### config.mk
export PLATFORM = asap7
export DESIGN_NAME = i2c_regfile_slave_flat
export DESIGN_NICKNAME = d
export VERILOG_FILES = /design/src/rtl/i2c_regfile_slave_if.sv /design/src/rtl/i2c_regfile_slave.sv /design/src/flat_wrapper.sv
export SDC_FILE = /design/constraint.sdc
export NUM_CORES = 1
export LEC_CHECK = 0
export CORE_UTILIZATION = 65
export CORNER = WC
export DETAILED_ROUTE_END_ITERATION = 12
export DONT_BUFFER_PORTS = 1
export PLACE_DENSITY = 0.95
export SYNTH_ARGS = -nofsm -noshare
export SYNTH_HDL_FRONTEND = slang
export SYNTH_SLANG_ARGS = --single-unit
export TNS_END_PERCENT = 100
### constraint.sdc
# times in ps, capacitances in fF
create_clock -name clk -period 947 [get_ports clk]
set_input_delay 47.35 -clock clk [delete_from_list [all_inputs] [get_ports clk]]
set_output_delay 47.35 -clock clk [all_outputs]
set_load 2 [all_outputs]
### src/rtl/i2c_regfile_slave_if.sv
// rtl/i2c_regfile_slave_if.sv - I2C pad-side bus bundle for i2c_regfile_slave
// sda_in is the resolved open-drain line; sda_oe=1 pulls SDA low.
interface i2c_regfile_slave_if;
   logic scl_in;
   logic sda_in;
   logic sda_oe;

   modport master (output scl_in, output sda_in, input sda_oe);
   modport slave  (input scl_in, input sda_in, output sda_oe);
endinterface

### src/rtl/i2c_regfile_slave.sv
// rtl/i2c_regfile_slave.sv - I2C slave with sub-addressed, auto-incrementing byte register file
// Define I2C_GLITCH_FILTER_EN to add a 3-sample stability filter on synchronised SCL/SDA.
module i2c_regfile_slave #(
   parameter int         NREGS     = 12,
   parameter logic [6:0] DEV_ADDR  = 7'h70,
   parameter logic [7:0] RESET_VAL = 8'h00
) (
   input  logic               clk,
   input  logic               rst_n,
   i2c_regfile_slave_if.slave bus,
   output logic [NREGS*8-1:0] regs,
   output logic [NREGS-1:0]   wr_pulse,
   output logic               busy
);
   localparam int         IW   = $clog2(NREGS);
   localparam logic [7:0] NR8  = 8'(NREGS);
   localparam logic [7:0] LAST = 8'(NREGS - 1);

   typedef enum logic [3:0] {
      IDLE, ADDR, ADDR_ACK, SUB, SUB_ACK, WDATA, WDATA_ACK, RDATA, RDATA_ACK, IGNORE
   } state_t;

   state_t           state_q, state_d;
   logic [1:0]       scl_sync_q, scl_sync_d, sda_sync_q, sda_sync_d;
   logic             scl_v, sda_v;
   logic             scl_p_q, scl_p_d, sda_p_q, sda_p_d;
   logic             scl_rise, scl_fall, start_det, stop_det;
   logic [2:0]       cnt_q, cnt_d;
   logic [6:0]       sh_q, sh_d;
   logic [7:0]       ptr_q, ptr_d, ptr_next, rx_byte, rd_byte;
   logic             rw_q, rw_d, sda_oe_q, sda_oe_d, busy_q, busy_d;
   logic             in_range;
   logic [IW-1:0]    idx;
   logic [7:0]       regs_q [NREGS];
   logic [7:0]       regs_d [NREGS];
   logic [NREGS-1:0] wr_pulse_q, wr_pulse_d;

   assign scl_sync_d = {scl_sync_q[0], bus.scl_in};
   assign sda_sync_d = {sda_sync_q[0], bus.sda_in};

`ifdef I2C_GLITCH_FILTER_EN
   // Filtered level follows the input only after three equal consecutive samples.
   logic [1:0] scl_hist_q, scl_hist_d, sda_hist_q, sda_hist_d;
   logic       scl_flt_q, scl_flt_d, sda_flt_q, sda_flt_d;

   always_comb begin
      scl_hist_d = {scl_hist_q[0], scl_sync_q[1]};
      sda_hist_d = {sda_hist_q[0], sda_sync_q[1]};
      scl_flt_d  = scl_flt_q;
      sda_flt_d  = sda_flt_q;
      if (scl_hist_q == {2{scl_sync_q[1]}}) scl_flt_d = scl_sync_q[1];
      if (sda_hist_q == {2{sda_sync_q[1]}}) sda_flt_d = sda_sync_q[1];
   end

   always_ff @(posedge clk or negedge rst_n) begin
      if (!rst_n) begin
         scl_hist_q <= 2'b11;
         sda_hist_q <= 2'b11;
         scl_flt_q  <= 1'b1;
         sda_flt_q  <= 1'b1;
      end else begin
         scl_hist_q <= scl_hist_d;
         sda_hist_q <= sda_hist_d;
         scl_flt_q  <= scl_flt_d;
         sda_flt_q  <= sda_flt_d;
      end
   end

   assign scl_v = scl_flt_q;
   assign sda_v = sda_flt_q;
`else
   assign scl_v = scl_sync_q[1];
   assign sda_v = sda_sync_q[1];
`endif

   assign scl_p_d   = scl_v;
   assign sda_p_d   = sda_v;
   assign scl_rise  = scl_v & ~scl_p_q;
   assign scl_fall  = ~scl_v & scl_p_q;
   assign start_det = scl_v & scl_p_q & ~sda_v & sda_p_q;
   assign stop_det  = scl_v & scl_p_q & sda_v & ~sda_p_q;

   assign idx      = ptr_q[IW-1:0];
   assign in_range = (ptr_q < NR8);
   assign ptr_next = (ptr_q == LAST) ? 8'h00 : ptr_q + 8'd1;
   assign rd_byte  = in_range ? regs_q[idx] : 8'h00;
   assign rx_byte  = {sh_q, sda_v};

   // cnt counts SCL rises inside a byte; in ACK states 0/1 tells the first fall from the second.
   always_comb begin
      state_d    = state_q;
      cnt_d      = cnt_q;
      sh_d       = sh_q;
      ptr_d      = ptr_q;
      rw_d       = rw_q;
      sda_oe_d   = sda_oe_q;
      busy_d     = busy_q;
      wr_pulse_d = '0;
      regs_d     = regs_q;
      if (stop_det) begin
         state_d  = IDLE;
         sda_oe_d = 1'b0;
         busy_d   = 1'b0;
      end else if (start_det) begin
         state_d  = ADDR;
         cnt_d    = 3'd0;
         sda_oe_d = 1'b0;
      end else if (scl_rise) begin
         cnt_d = cnt_q + 3'd1;
         case (state_q)
            ADDR, SUB, WDATA: begin
               sh_d = rx_byte[6:0];
               if (cnt_q == 3'd7) begin
                  cnt_d = 3'd0;
                  if (state_q == ADDR) begin
                     if (rx_byte[7:1] == DEV_ADDR) begin
                        state_d = ADDR_ACK;
                        rw_d    = rx_byte[0];
                        busy_d  = 1'b1;
                     end else begin
                        state_d = IGNORE;
                     end
                  end else if (state_q == SUB) begin
                     ptr_d   = rx_byte;
                     state_d = SUB_ACK;
                  end else begin
                     state_d = WDATA_ACK;
                     if (in_range) begin
                        regs_d[idx]     = rx_byte;
                        wr_pulse_d[idx] = 1'b1;
                        ptr_d           = ptr_next;
                     end
                  end
               end
            end
            RDATA: begin
               if (cnt_q == 3'd7) begin
                  cnt_d   = 3'd0;
                  state_d = RDATA_ACK;
                  if (in_range) ptr_d = ptr_next;
               end
            end
            RDATA_ACK: begin
               if (sda_v) state_d = IGNORE;
            end
            default: ;
         endcase
      end else if (scl_fall) begin
         case (state_q)
            ADDR_ACK, SUB_ACK, WDATA_ACK: begin
               if (cnt_q == 3'd0) begin
                  sda_oe_d = 1'b1;
               end else begin
                  sda_oe_d = 1'b0;
                  cnt_d    = 3'd0;
                  if (state_q == ADDR_ACK && rw_q) begin
                     state_d  = RDATA;
                     sh_d     = rd_byte[6:0];
                     sda_oe_d = ~rd_byte[7];
                  end else if (state_q == ADDR_ACK) begin
                     state_d = SUB;
                  end else begin
                     state_d = WDATA;
                  end
               end
            end
            RDATA: begin
               sh_d     = {sh_q[5:0], 1'b0};
               sda_oe_d = ~sh_q[6];
            end
            RDATA_ACK: begin
               if (cnt_q == 3'd0) begin
                  sda_oe_d = 1'b0;
               end else begin
                  state_d  = RDATA;
                  cnt_d    = 3'd0;
                  sh_d     = rd_byte[6:0];
                  sda_oe_d = ~rd_byte[7];
               end
            end
            default: ;
         endcase
      end
   end

   always_ff @(posedge clk or negedge rst_n) begin
      if (!rst_n) begin
         state_q    <= IDLE;
         scl_sync_q <= 2'b11;
         sda_sync_q <= 2'b11;
         scl_p_q    <= 1'b1;
         sda_p_q    <= 1'b1;
         cnt_q      <= 3'd0;
         sh_q       <= 7'd0;
         ptr_q      <= 8'd0;
         rw_q       <= 1'b0;
         sda_oe_q   <= 1'b0;
         busy_q     <= 1'b0;
         wr_pulse_q <= '0;
         for (int k = 0; k < NREGS; k++) regs_q[k] <= RESET_VAL;
      end else begin
         state_q    <= state_d;
         scl_sync_q <= scl_sync_d;
         sda_sync_q <= sda_sync_d;
         scl_p_q    <= scl_p_d;
         sda_p_q    <= sda_p_d;
         cnt_q      <= cnt_d;
         sh_q       <= sh_d;
         ptr_q      <= ptr_d;
         rw_q       <= rw_d;
         sda_oe_q   <= sda_oe_d;
         busy_q     <= busy_d;
         wr_pulse_q <= wr_pulse_d;
         regs_q     <= regs_d;
      end
   end

   for (genvar k = 0; k < NREGS; k++) begin : g_flat
      assign regs[8*k +: 8] = regs_q[k];
   end

   assign bus.sda_oe = sda_oe_q;
   assign wr_pulse   = wr_pulse_q;
   assign busy       = busy_q;
endmodule

### src/flat_wrapper.sv
// flat-port wrapper written by rule: the top's interface ports become plain ports
module i2c_regfile_slave_flat 
#(
   parameter int         NREGS     = 12,
   parameter logic [6:0] DEV_ADDR  = 7'h70,
   parameter logic [7:0] RESET_VAL = 8'h00
)
  (clk, rst_n, regs, wr_pulse, busy, bus_scl_in, bus_sda_in, bus_sda_oe);
  i2c_regfile_slave_if bus_i ();
  input  logic clk;
  input  logic rst_n;
  output logic [NREGS*8-1:0] regs;
  output logic [NREGS-1:0] wr_pulse;
  output logic busy;
  input wire logic [$bits(bus_i.scl_in)-1:0] bus_scl_in;
  input wire logic [$bits(bus_i.sda_in)-1:0] bus_sda_in;
  output wire logic [$bits(bus_i.sda_oe)-1:0] bus_sda_oe;
  assign bus_i.scl_in = bus_scl_in;
  assign bus_i.sda_in = bus_sda_in;
  assign bus_sda_oe = bus_i.sda_oe;
  i2c_regfile_slave #(.NREGS(NREGS), .DEV_ADDR(DEV_ADDR), .RESET_VAL(RESET_VAL)) u_core (.clk(clk), .rst_n(rst_n), .bus(bus_i), .regs(regs), .wr_pulse(wr_pulse), .busy(busy));
endmodule
# == Word level (Yosys, flattened, before mapping) ==
# Index checks and enable logic that the tools add are counted.
# word_totals
regBits,139
elab_cells,175
# op_classes
n_reduce_logical,30
n_bitwise,18
muxes,69
order_cmp,5
n_addsub,2
eq_ne,27
# op_table
cell,n
$bwmux 96,1
$mux 12,8
$mux 8,10
$mux 4,12
$mux 7,6
$bmux 8 s4,1
$demux 8 s4,1
$mux 3,8
$reduce_and 8->1,3
$pmux 7 s3,1
$eq 4x3->1 const B,4
$pmux 8 s2,1
$mux 1,15
$reduce_and 7->1,2
$reduce_bool 2->1,7
$pmux 4 s3,1
$ne 5x2->1 const B,2
$ne 5x5->1 const B,2
$not 1->1,10
$reduce_bool 5->1,2
$reduce_bool 3->1,3
$add 8x1->8 const B,1
$eq 4x2->1 const B,2
$eq 8x4->1 const B,1
other kinds (31),47

# == Logic depth before layout (Yosys ltp) ==
# Gate-level depths: netlist of run 1.
# logic_depth
depth_word,13
ltp_mapped,10
mapped_depth_nobuf,6

# == Worst setup path after synthesis of run 1 ==
# No wires, ideal clock.
# synth_path
path_type,register to register
startpoint,register u_core.state_q[1]
endpoint,"register u_core.regs_q, in the netlist u_core.regs[56]"
synth_period_minus_slack_ps,569.7
arrival_ps,535.5
path_slack_ps,377.3
path_buffers,3
setup_ps,34.1
stages_incl_launch_ff,10
path_cell_list,DFFASRHQNx1 > BUFx6f > NOR2x2 > OR5x1 > OR5x1 > BUFx3 > OR4x2 > BUFx6f > NAND2x1 > OA21x2
# synth_via
elab_chain_cells,3
# synth_rtl
item,line,source
"start, declared",i2c_regfile_slave.sv:23,"state_t state_q, state_d;"
"start signal, assigned",i2c_regfile_slave.sv:202,state_q <= state_d;
$eq 4x3->1 (tied with other cells),i2c_regfile_slave.sv:110,case (state_q)
$reduce_or 3->1 or $not 1->1 (tied branches),-,
$reduce_and 8->1 (no line) (*),-,
"end signal, assigned",i2c_regfile_slave.sv:214,regs_q <= regs_d;
"end, declared",i2c_regfile_slave.sv:34,logic [7:0] regs_q [NREGS];
# Mark *: on every way between the ends. The rest lies on a longest branch, timed or not.
# A chain may end at the register's enable or synchronous reset.

# == Final worst setup path of run 1 ==
# layout_path
startpoint,register u_core.state_q[2]
endpoint,"register u_core.regs_q, in the netlist u_core.regs[60]"
# Same word-level chain as after synthesis.

==> results of run 1 <==
timing repair:
action                                 CTS  global route
setup buffers                            0             0
endpoints found under the hold margin  141             1
hold buffers                            14             1
worst min-delay path, stage by stage:
cell,delay [ps]
BUFx2,19
BUFx2,23
BUFx2,24
BUFx8,72
sequential cells by signal, indices dropped and copies added, names as in the netlist:
name               count
u_core.sda_sync_q      2
u_core.sda_p_q         1
u_core.bus.sda_oe      1
u_core.regs           96
u_core.state_q         4
u_core.scl_p_q         1
u_core.busy            1
u_core.rw_q            1
u_core.cnt_q           3
u_core.wr_pulse       12
u_core.scl_sync_q      2
u_core.sh_q            7
u_core.ptr_q           8
power by group through the flow:
stage	registers, mW	clock network [mW]	logic [mW]
6_report	0.117	0.130	0.118
5_1_grt	0.118	0.135	0.123
4_1_cts	0.117	0.130	0.116
3_5_place_dp	0.118	0	0.112
3_3_place_gp	0.118	0	0.111
2_1_floorplan	0.112	0	0.106
layout by cell type, fill, tap and decap left out, types with 8 or more instances in the layout:
cell type,instances
OR2x2,10
INVx1,133
DFFASRHQNx1,139
OAI21x1,9
BUFx10,17
AND3x1,15
AND2x2,16
AO32x1,10
TIEHIx1,139
OA211x2,30
AND4x1,14
AO21x1,34
OR3x1,20
BUFx2,17
NAND2x1,133
OR4x1,30
NOR2x1,25
OA21x2,117
AO22x1,8
area by class of cell:
type | count | area (um2) | share of cell area
tap | 96 | 2.80 | 0.0227
sequential | 139 | 52.7 | 0.427
tie | 139 | 6.08 | 0.0493
clock buffer | 22 | 4.27 | 0.0346
clock inverter | 9 | 0.744 | 0.00602
multi-input combinational | 499 | 49.3 | 0.399
timing repair buffer | 20 | 1.59 | 0.0129
inverter | 136 | 5.99 | 0.0486
worst min path at each step:
stage / cells past startpoint / startpoint / endpoint / slack [ps]
after floorplan: 0 / rst_n / u_core.scl_p_q$_DFF_PN1_ / 5
after global routing: 5 / bus_scl_in / u_core.scl_sync_q[0]$_DFF_PN1_ / 20
after CTS: 3 / rst_n / u_core.regs[17]$_DFFE_PN0P_ / 3
final: 4 / rst_n / u_core.regs[17]$_DFFE_PN0P_ / 17
after detailed placement: 0 / rst_n / u_core.regs[4]$_DFFE_PN0P_ / 22
after global placement: 0 / rst_n / u_core.regs[1]$_DFFE_PN0P_ / 23
through the flow:
step | setup slack (ps) | power [mW] | util | instances | hold WS (ps)
after global routing | 179 | 0.376 | 0.726 | 1060 | 19.7
after detailed placement | 209 | 0.231 | 0.689 | 1014 | 22.3
after global placement | 219 | 0.229 | 0.689 | 1014 | 23.3
after CTS | 208 | 0.363 | 0.725 | 1059 | 2.91
final | 192 | 0.366 | 0.726 | 1060 | 16.6
after floorplan | 377 | 0.218 | - | 971 | 4.51
metal layers:
metal | GRT usage | vias up | routed length, um
M4 | 0.0649 | 143 | 510
M3 | 0.276 | 956 | 1280
M5 | 0.0478 | 2 | 124
M7 | 0 | - | 0
M1 | - | 2856 | -
M2 | 0.302 | 4424 | 700
M6 | 0 | 0 | 0
kinds of logic (layout without fill, tap and decap cells):
kind of cell	after synthesis	after routing	share of synthesized area
buf+inv	194	187	0.0932
xor+xnor	2	2	0.00285
flops	139	139	0.468
simple gates	272	272	0.220
other cells	1	139	0.000389
compound gates	225	225	0.215
==> impl_results.md, run 1 <==
- Fmax: 1330 MHz
- Number of hold violations in the final report: 0
- Share of synthesized flip-flops with an asynchronous set or reset: 1.00
- Share of synthesized area occupied by flip-flops and latches: 0.468
- Post-route ant nets: 0
- Die Outline Area: between 200 and 250 um2
- Placed wire-length estimate: between 1.5 and 2 mm
- Delay-heaviest family, CP: simple AND/OR/NAND/NOR gates
- Antenna diode instance count: 0
- Total DRC errors in the routed layout: 0
- Reg-to-reg setup timing slack: 192 ps
- Number of buffers created by CTS: 17
- Final net count: 956
- Worst Hold Class: in -> async
- Setup crit end kind: flop
- Count of clock tree sinks: 139
- Switching portion of total power: 0.387
- # port buffers: 0
- Total placed instance area: between 100 and 150 um2
- Buffers and inverters on the worst path: 1
- Period minus WS final: 755 ps
- DR vias: ~8400
- Floorplan die width: around 15 um
- CTS H-Tree Depth: 4
- Routability Congestion: about 0.61
- Post-synth top flop: DFFASRHQNx1
- CP most frequent cell: OR5x1
- Sequential fraction of design power: 0.320
- Final critical-path share of the clock period: 0.797
- Count of maximum capacitance violations: 0
- Core area: 170 um2
- Leakage Power: 1360 nW
- FP Rows: 48
- Vias in the first global route: 7402
- Depth of the critical timing path with buffers and inverters included: 7
- Worst VDD drop: 1120 uV
- Crit path launch: u_core.state_q[2]$_DFFE_PN0P_
- Overall routed net length: 2.62 mm
- End point of the critical path: u_core.regs[60]$_DFFE_PN0P_
- Syn Inst Count: 833
- Count of TritonRoute iterations in the first routing pass: 6
- Worst r2r path cells: 7
- Proportion of power drawn by the clock network: 0.356
- Fraction of final layout cells sized beyond drive strength 1: 0.243
- Worst path required time: between 1000 and 1500 ps
- Power spent charging and discharging nets: roughly 0.14 mW
- Number of library cell types mapped by synthesis: 34
- Post-route standard cell area excluding fillers: around 120 um2
- Destination of the worst register-to-register timing path: u_core.regs[60]$_DFFE_PN0P_
- First-pass GRT wire length: 3.96 mm
- Final setup TNS: 0 ps
- Number of ports placed on the die boundary: 114
- Number of endpoints failing setup at the final stage: 0
- Area of the mapped netlist: 112 um2
- Ys Warns: 1
- Critical path launch point type: flop
- Crit-path max FO: 20
- GRT Util Overall: 0.140
- Mapped Avg Cell Area: between 0.1 and 0.15 um2
- Average wire per cell in the routed design: 2.47 um
- CTS max path bufs: 2
- Cell chosen for the clock root: BUFx4
- Insertion delay to the later sink of the worst-skew pair: 127 ps
- Setup repair after global routing missed its margin: no
- CP max-delay cell: DFFASRHQNx1
- List of most frequent post-synthesis cells: 139 x DFFASRHQNx1, 134 x INVx1, 133 x NAND2x1, 117 x OA21x2, 51 x BUFx2
- Area overhead of the layout relative to synthesis: 9.74%
- Comb power frac: 0.324
- Outcome: complete, no violations
- Leading cell types by total area after synthesis: DFFASRHQNx1 47%, OA21x2 11%, NAND2x1 10%
- Flops & latches, synth: 139
- Clock-pin slew on the worst setup and hold paths: 23 ps
- Worst Path Arrival: 848 ps
- Initial standard-cell utilization of the core: 0.661
- Type of the setup path with the least slack: reg -> reg
- Cell internal power dissipation: 0.223 mW
- FILL cells: 794
- Cell chain of the critical path: NOR2x2, OR5x1, OR5x1, BUFx2, OR4x2, NAND2x1, OA21x2
- Worst path max stage delay: 157 ps
- Via density per instance: slightly below 8
- Clock tree from TritonCTS: built
- Library cell with the largest summed area after synthesis: DFFASRHQNx1
- Final Max Tran Viols: 0
- Detailed router's first-iteration violation count: 250
- Max-Slew Margin vs Limit: 0.188
- Total congestion overflow: 0
- Power per unit of standard cell area: roughly 3000 nW/um2
- Transition time at the pin with the least slew margin: 260 ps
- Clock skew after layout: approximately 9 ps
- Cell with the most instances after synthesis: DFFASRHQNx1
- Die height: 15.2 um
- Fraction of synthesized cell area taken by the top area cell type: 0.468
- Reg2reg start: u_core.state_q[2]$_DFFE_PN0P_
- Largest net degree at the start of global routing: between 100 and 150
No activity file was read; power rests on OpenSTA's default activity.
==> inputs of run 2 (changes only) <==
--- a/config.mk
+++ b/config.mk
@@ -5,11 +5,12 @@
 export SDC_FILE = /design/constraint.sdc
 export NUM_CORES = 1
 export LEC_CHECK = 0
-export CORE_UTILIZATION = 65
+export ABC_AREA = 1
+export CORE_UTILIZATION = 58
 export CORNER = WC
 export DETAILED_ROUTE_END_ITERATION = 12
 export DONT_BUFFER_PORTS = 1
-export PLACE_DENSITY = 0.95
+export PLACE_DENSITY = 0.9
 export SYNTH_ARGS = -nofsm -noshare
 export SYNTH_HDL_FRONTEND = slang
 export SYNTH_SLANG_ARGS = --single-unit
==> constraint.sdc (replaced) <==
# times in ps, capacitances in fF
create_clock -name clk -period 610 [get_ports clk]
set_input_delay 30.5 -clock clk [delete_from_list [all_inputs] [get_ports clk]]
set_output_delay 30.5 -clock clk [all_outputs]
set_load 2 [all_outputs]
==> impl_results.md, run 2 <==
- Outcome: complete, no violations
- Largest net degree at the start of global routing: 113
- Clock skew after layout: 8.51 ps
- Leading cell types by total area after synthesis: DFFASRHQNx1 42%, OAI21x1 21%, NAND2x1 9.3%
- Post-synth top flop: DFFASRHQNx1
- Final critical-path share of the clock period: 0.894
- DR vias: ~8900
- Flip-flop count of the largest register, all copies and words added: 96
- Total design power: 0.541 mW
- Area overhead of the layout relative to synthesis: 10.5%
- FILL cells: slightly below 1000
- Average wire per cell in the routed design: 2.41 um
- Cell chain of the critical path: INVx2, NAND2x1, NAND2x2, NOR3x2, NAND3x2, BUFx3, OAI21x1, OAI21x1
- Vias in the first global route: 7934
- Clock-pin slew on the worst setup and hold paths: 23 ps
- Die height: 16.8 um
- Max-Slew Margin vs Limit: 0.0620
- Total congestion overflow: 0
- Flops & latches, synth: about 140
- Number of hold violations in the final report: 0
- Share of synthesized area occupied by flip-flops and latches: 0.417
- Count of TritonRoute iterations in the first routing pass: 4
- Worst Path Arrival: about 630 ps
- Overall routed net length: 2.88 mm
- Fraction of synthesized cell area taken by the top area cell type: 0.417
- Final Max Tran Viols: 0
- Fraction of final layout cells sized beyond drive strength 1: 0.135
- Worst path required time: 694 ps
- Post-route worst hold slack: ~11 ps
- Total DRC errors in the routed layout: 0
- Via density per instance: between 7 and 8
- Antenna diode instance count: 0
- Detailed router's first-iteration violation count: 164
- Worst path max stage delay: 121 ps
- Power per unit of standard cell area: 3870 nW/um2
- Post-CTS setup buffer count: 0
- Cell with the most instances after synthesis: OAI21x1
- Count of clock tree sinks: 139
- CTS H-Tree Depth: 4
- Mapped Avg Cell Area: ~0.14 um2
- Crit-path max FO: 16
- Setup repair after global routing missed its margin: no
- Library cell with the largest summed area after synthesis: DFFASRHQNx1
- Critical path launch point type: flop
- CTS max path bufs: 2
- CP most frequent cell: OAI21x1
- Floorplan die width: 16.8 um
- Cell chosen for the clock root: BUFx4
- Worst Hold Class: in -> reg
- Most common cell after layout, fill and taps aside: OAI21x1
- Syn Inst Count: 925
- Final net count: 1078
- Setup crit end kind: flop
- Core area: roughly 210 um2
- Most frequent cells in the layout: 230 x OAI21x1, 146 x INVx1, 139 x DFFASRHQNx1, 139 x TIEHIx1, 134 x NAND2x1
- Number of buffers created by CTS: 17
- Type of the setup path with the least slack: reg -> reg
- Worst VDD drop: 1770 uV
- First-pass GRT wire length: 4.44 mm
- Fmax: 1830 MHz
- Count of maximum capacitance violations: 0
- Insertion delay to the later sink of the worst-skew pair: 125 ps
- Number of endpoints failing setup at the final stage: 0
- # port buffers: 0
- Leakage Power: 1440 nW
- Die Outline Area: 281 um2
- Placed wire-length estimate: 2.06 mm
- GRT Util Overall: 0.127
- Number of ports placed on the die boundary: approximately 110
- CP max-delay cell: DFFASRHQNx1
- Clock tree from TritonCTS: built
- List of most frequent post-synthesis cells: 230 x OAI21x1, 147 x INVx1, 139 x DFFASRHQNx1, 134 x NAND2x1, 55 x AOI21x1
- Share of synthesized flip-flops with an asynchronous set or reset: 1.00
- Post-route ant nets: 0
- Number of hold buffers added after cts: 16
- Transition time at the pin with the least slew margin: 300 ps
- Ys Warns: 1
- Routability Congestion: 0.620
- Period minus WS final: roughly 550 ps
- Final setup TNS: 0 ps
- Number of library cell types mapped by synthesis: 32
- Area of the mapped netlist: 126 um2
- Initial standard-cell utilization of the core: 0.590
- FP Rows: 54
==> run 2: changes by cell type in the layout (fill, tap and decap cells not counted), sizes merged, moves of 18 or more <==
cell	before	now
OAI21	9	230
NOR2	26	54
INV	145	168
AO21	34	16
OR4	32	0
AOI21	6	55
OA21	117	9
BUF	42	68
OA211	30	0
==> run 2: worst max-delay path, delay by kind of cell, from the launching register on <==
| kind | cells | cell delay, ps |
|---|---|---|
| buf+inv | 2 | 123 |
| compound gates | 2 | 48 |
| flops | 1 | 121 |
| simple gates | 4 | 202 |
==> run 2: kinds of logic (layout without fill, tap and decap cells) <==
logic type / Yosys count / after routing / synth area share
flops: 139 / 139 / 0.417
buf+inv: 212 / 236 / 0.0939
simple gates: 256 / 256 / 0.200
other cells: 1 / 139 / 0.000346
compound gates: 317 / 317 / 0.289
==> run 2: per-layer routing <==
metal	up-vias	routed length, um	global-route usage
M7	-	0	0
M6	0	4	0
M5	2	75	0.0261
M4	86	553	0.0528
M3	895	1430	0.257
M2	4846	821	0.287
M1	3079	-	-
==> run 2: power breakdown <==
| group | switching [mW] | total [mW] | internal [mW] |
|---|---|---|---|
| Clock | 0.0859 | 0.212 | 0.126 |
| Combinational | 0.128 | 0.175 | 0.0456 |
| Sequential | 0.0135 | 0.155 | 0.141 |
| Total | 0.227 | 0.541 | 0.313 |
==> run 2: layout make-up <==
cell class / instances / area, um2 / area share
multi-input cells: 573 / 61.8 / 0.442
tie cells: 139 / 6.08 / 0.0435
inverters: 161 / 7.35 / 0.0526
flip-flops and latches: 139 / 52.7 / 0.377
well taps: 108 / 3.15 / 0.0225
clock inverters: 7 / 0.627 / 0.00449
clock buffers: 25 / 4.65 / 0.0333
repair buffers: 43 / 3.38 / 0.0242
==> run 2: stage by stage <==
stage / setup slack, ps / util / std cells / instance area [um2]
global route: 45.5 / 0.653 / 1195 / 140
finish: 64.4 / 0.653 / 1195 / 140
CTS: 67.7 / 0.653 / 1195 / 140
floorplan: 158 / - / 1063 / 132
detailed placement: 78.6 / 0.622 / 1147 / 133
global placement: 85.6 / 0.622 / 1147 / 133
==> run 2: path summary, 6_finish.rpt <==
path                                             endpoint                      startpoint  slack, ps  depth (start not counted)
setup / recovery              u_core.regs[46]$_DFFE_PN0P_   u_core.state_q[1]$_DFFE_PN0P_         64                          8
hold / removal             u_core.scl_sync_q[0]$_DFF_PN1_                      bus_scl_in         11                          5
setup reg to reg              u_core.regs[46]$_DFFE_PN0P_   u_core.state_q[1]$_DFFE_PN0P_         64                          8
hold reg to reg            u_core.sda_sync_q[1]$_DFF_PN1_  u_core.sda_sync_q[0]$_DFF_PN1_         61                          1
max in group asynchronous        u_core.scl_p_q$_DFF_PN1_                           rst_n        449                          5
min in group asynchronous    u_core.wr_pulse[9]$_DFF_PN0_                           rst_n         22                          5
==> inputs of run 3 (changes only) <==
==> constraint.sdc (replaced) <==
# times in ps, capacitances in fF
create_clock -name clk -period 610 [get_ports clk]
set_input_delay 30.5 -clock clk [delete_from_list [all_inputs] [get_ports clk]]
set_output_delay 30.5 -clock clk [all_outputs]
set_load 0.5 [all_outputs]
==> impl_results.md, run 3 (synthesized netlist as in run 2, its figures left out) <==
- Outcome: complete, no violations
- Worst path max stage delay: between 100 and 150 ps
- Floorplan die width: 16.8 um
- Cell internal power dissipation: 0.297 mW
- Post-route standard cell area excluding fillers: 140 um2
- Type of the setup path with the least slack: reg -> reg
- Insertion delay to the later sink of the worst-skew pair: 127 ps
- Initial standard-cell utilization of the core: 0.590
- Number of ports placed on the die boundary: 114
- Number of endpoints failing setup at the final stage: 0
- Power spent charging and discharging nets: 0.230 mW
- Average wire per cell in the routed design: 2.37 um
- Total DRC errors in the routed layout: 0
- Crit-path max FO: 31
- Total congestion overflow: 0
- Placed wire-length estimate: 2.05 mm
- Buffers and inverters on the worst path: 2
- Transition time at the pin with the least slew margin: 272 ps
- Clock tree from TritonCTS: built
- Final setup TNS: 0 ps
- Total placed instance area: 133 um2
- Count of TritonRoute iterations in the first routing pass: 4
- # port buffers: 0
- Sequential fraction of design power: 0.287
- Post-CTS setup buffer count: 0
- Comb power frac: 0.332
- Vias in the first global route: 7906
- Routability Congestion: 0.604
- Worst VDD drop: 1610 uV
- Worst Hold Class: in -> reg
- Setup repair after global routing missed its margin: no
- First-pass GRT wire length: 4.39 mm
- Most common cell after layout, fill and taps aside: OAI21x1
- Die Outline Area: 281 um2
- Fmax: 1840 MHz
- CP max-delay cell: DFFASRHQNx1
- Via density per instance: 7.42
- CP most frequent cell: NAND2x1
- Count of clock tree sinks: 139
- Area overhead of the layout relative to synthesis: 10.5%
- Number of hold violations in the final report: 0
- Post-route setup slack: between 60 and 70 ps
- Post-route ant nets: 0
- Detailed router's first-iteration violation count: 212
- Number of buffers created by CTS: 17
- Switching portion of total power: 0.435
- CTS max path bufs: 2
- Clock skew after layout: between 10 and 15 ps
- FILL cells: 1023
- Leakage Power: 1440 nW
- Final Max Tran Viols: 0
- FP Rows: 54
- Setup crit end kind: flop
- GRT Util Overall: 0.125
- Final net count: 1079
- Cell chosen for the clock root: BUFx4
- Most frequent cells in the layout: 230 x OAI21x1, 146 x INVx1, 139 x DFFASRHQNx1, 139 x TIEHIx1, 134 x NAND2x1
- Power per unit of standard cell area: 3780 nW/um2
- Critical path launch point type: flop
- Die height: roughly 17 um
- Largest net degree at the start of global routing: 90
- Flip-flop count of the largest register, all copies and words added: 96
- Worst Setup Slack post-DPL: 79.2 ps
- Core area: 214 um2
- Fraction of final layout cells sized beyond drive strength 1: 0.136
- Antenna diode instance count: 0
- DR vias: 8880
- Final critical-path share of the clock period: 0.889
- Max-Slew Margin vs Limit: 0.149
- Clock-pin slew on the worst setup and hold paths: around 24 ps
- Worst path required time: 721 ps
- Overall routed net length: 2.83 mm
- Number of hold buffers added after cts: 18
- Cell chain of the critical path: BUFx3, NAND2x1, INVx2, NAND2x1, OR2x2, OAI21x1
- CTS H-Tree Depth: 4
- Worst Path Arrival: 653 ps
- Count of maximum capacitance violations: 0
- Proportion of power drawn by the clock network: 0.381
- Delay-heaviest family, CP: simple AND/OR/NAND/NOR gates
- Period minus WS final: 542 ps
[run 3: cell count changes in the layout (fill, tap and decap cells not counted), moves of 2 or more]
cell	before	now
INVx5	0	5
INVx3	3	7
INVx4	7	3
BUFx2	40	37
BUFx8	5	2
BUFx5	0	2
BUFx6f	0	2
[run 3: metal layers]
layer  global-route usage  vias to the layer above  wire length (um)
M7                      0                        -                 0
M5                 0.0265                        0                83
M4                 0.0490                       87               522
M2                  0.293                     4846               843
M6                      0                        0                 0
M1                      -                     3081                 -
M3                  0.246                      866              1380
[run 3: worst reg2reg max path, stage by stage, from the launching register on]
cell	delay [ps]
DFFASRHQNx1	127
BUFx3	94
NAND2x1	62
INVx2	40
NAND2x1	88
OR2x2	94
OAI21x1	23
[run 3: power groups by stage]
stage          clock, mW  combinational (mW)  sequential (mW)
3_3_place_gp           0               0.166            0.154
2_1_floorplan          0               0.154            0.151
4_1_cts            0.201               0.174            0.152
5_1_grt            0.208               0.184            0.152
6_report           0.201               0.175            0.151
3_5_place_dp           0               0.168            0.155
[run 3: per-stage QoR]
step           cells  utilization  power [mW]  hold WS (ps)
2_1_floorplan   1063            -       0.305         -12.3
3_3_place_gp    1146        0.622       0.320          8.14
3_5_place_dp    1146        0.622       0.322          7.78
4_1_cts         1196        0.652       0.527          7.19
5_1_grt         1196        0.652       0.544          6.50
6_report        1196        0.652       0.528          12.4
[run 3: layout make-up]
type | instances | area (um2) | share of cell area
Inverter | 161 | 7.35 | 0.0526
Timing Repair Buffer | 44 | 3.67 | 0.0263
Sequential cell | 139 | 52.7 | 0.377
Tie cell | 139 | 6.08 | 0.0435
Clock buffer | 20 | 3.85 | 0.0276
Multi-Input combinational cell | 573 | 61.8 | 0.443
Tap cell | 108 | 3.15 | 0.0225
Clock inverter | 12 | 1.08 | 0.00772
[run 3: final timing paths]
path	start	to	slack, ps	cells past startpoint
min reg2reg	u_core.sda_sync_q[0]$_DFF_PN1_	u_core.sda_sync_q[1]$_DFF_PN1_	67	1
min in group asynchronous	rst_n	u_core.sda_p_q$_DFF_PN1_	15	6
min	bus_scl_in	u_core.scl_sync_q[0]$_DFF_PN1_	12	5
max	u_core.ptr_q[0]$_DFFE_PN0P_	u_core.regs[3]$_DFFE_PN0P_	68	6
max in group asynchronous	rst_n	u_core.regs[7]$_DFFE_PN0P_	447	7
max reg2reg	u_core.ptr_q[0]$_DFFE_PN0P_	u_core.regs[3]$_DFFE_PN0P_	68	6
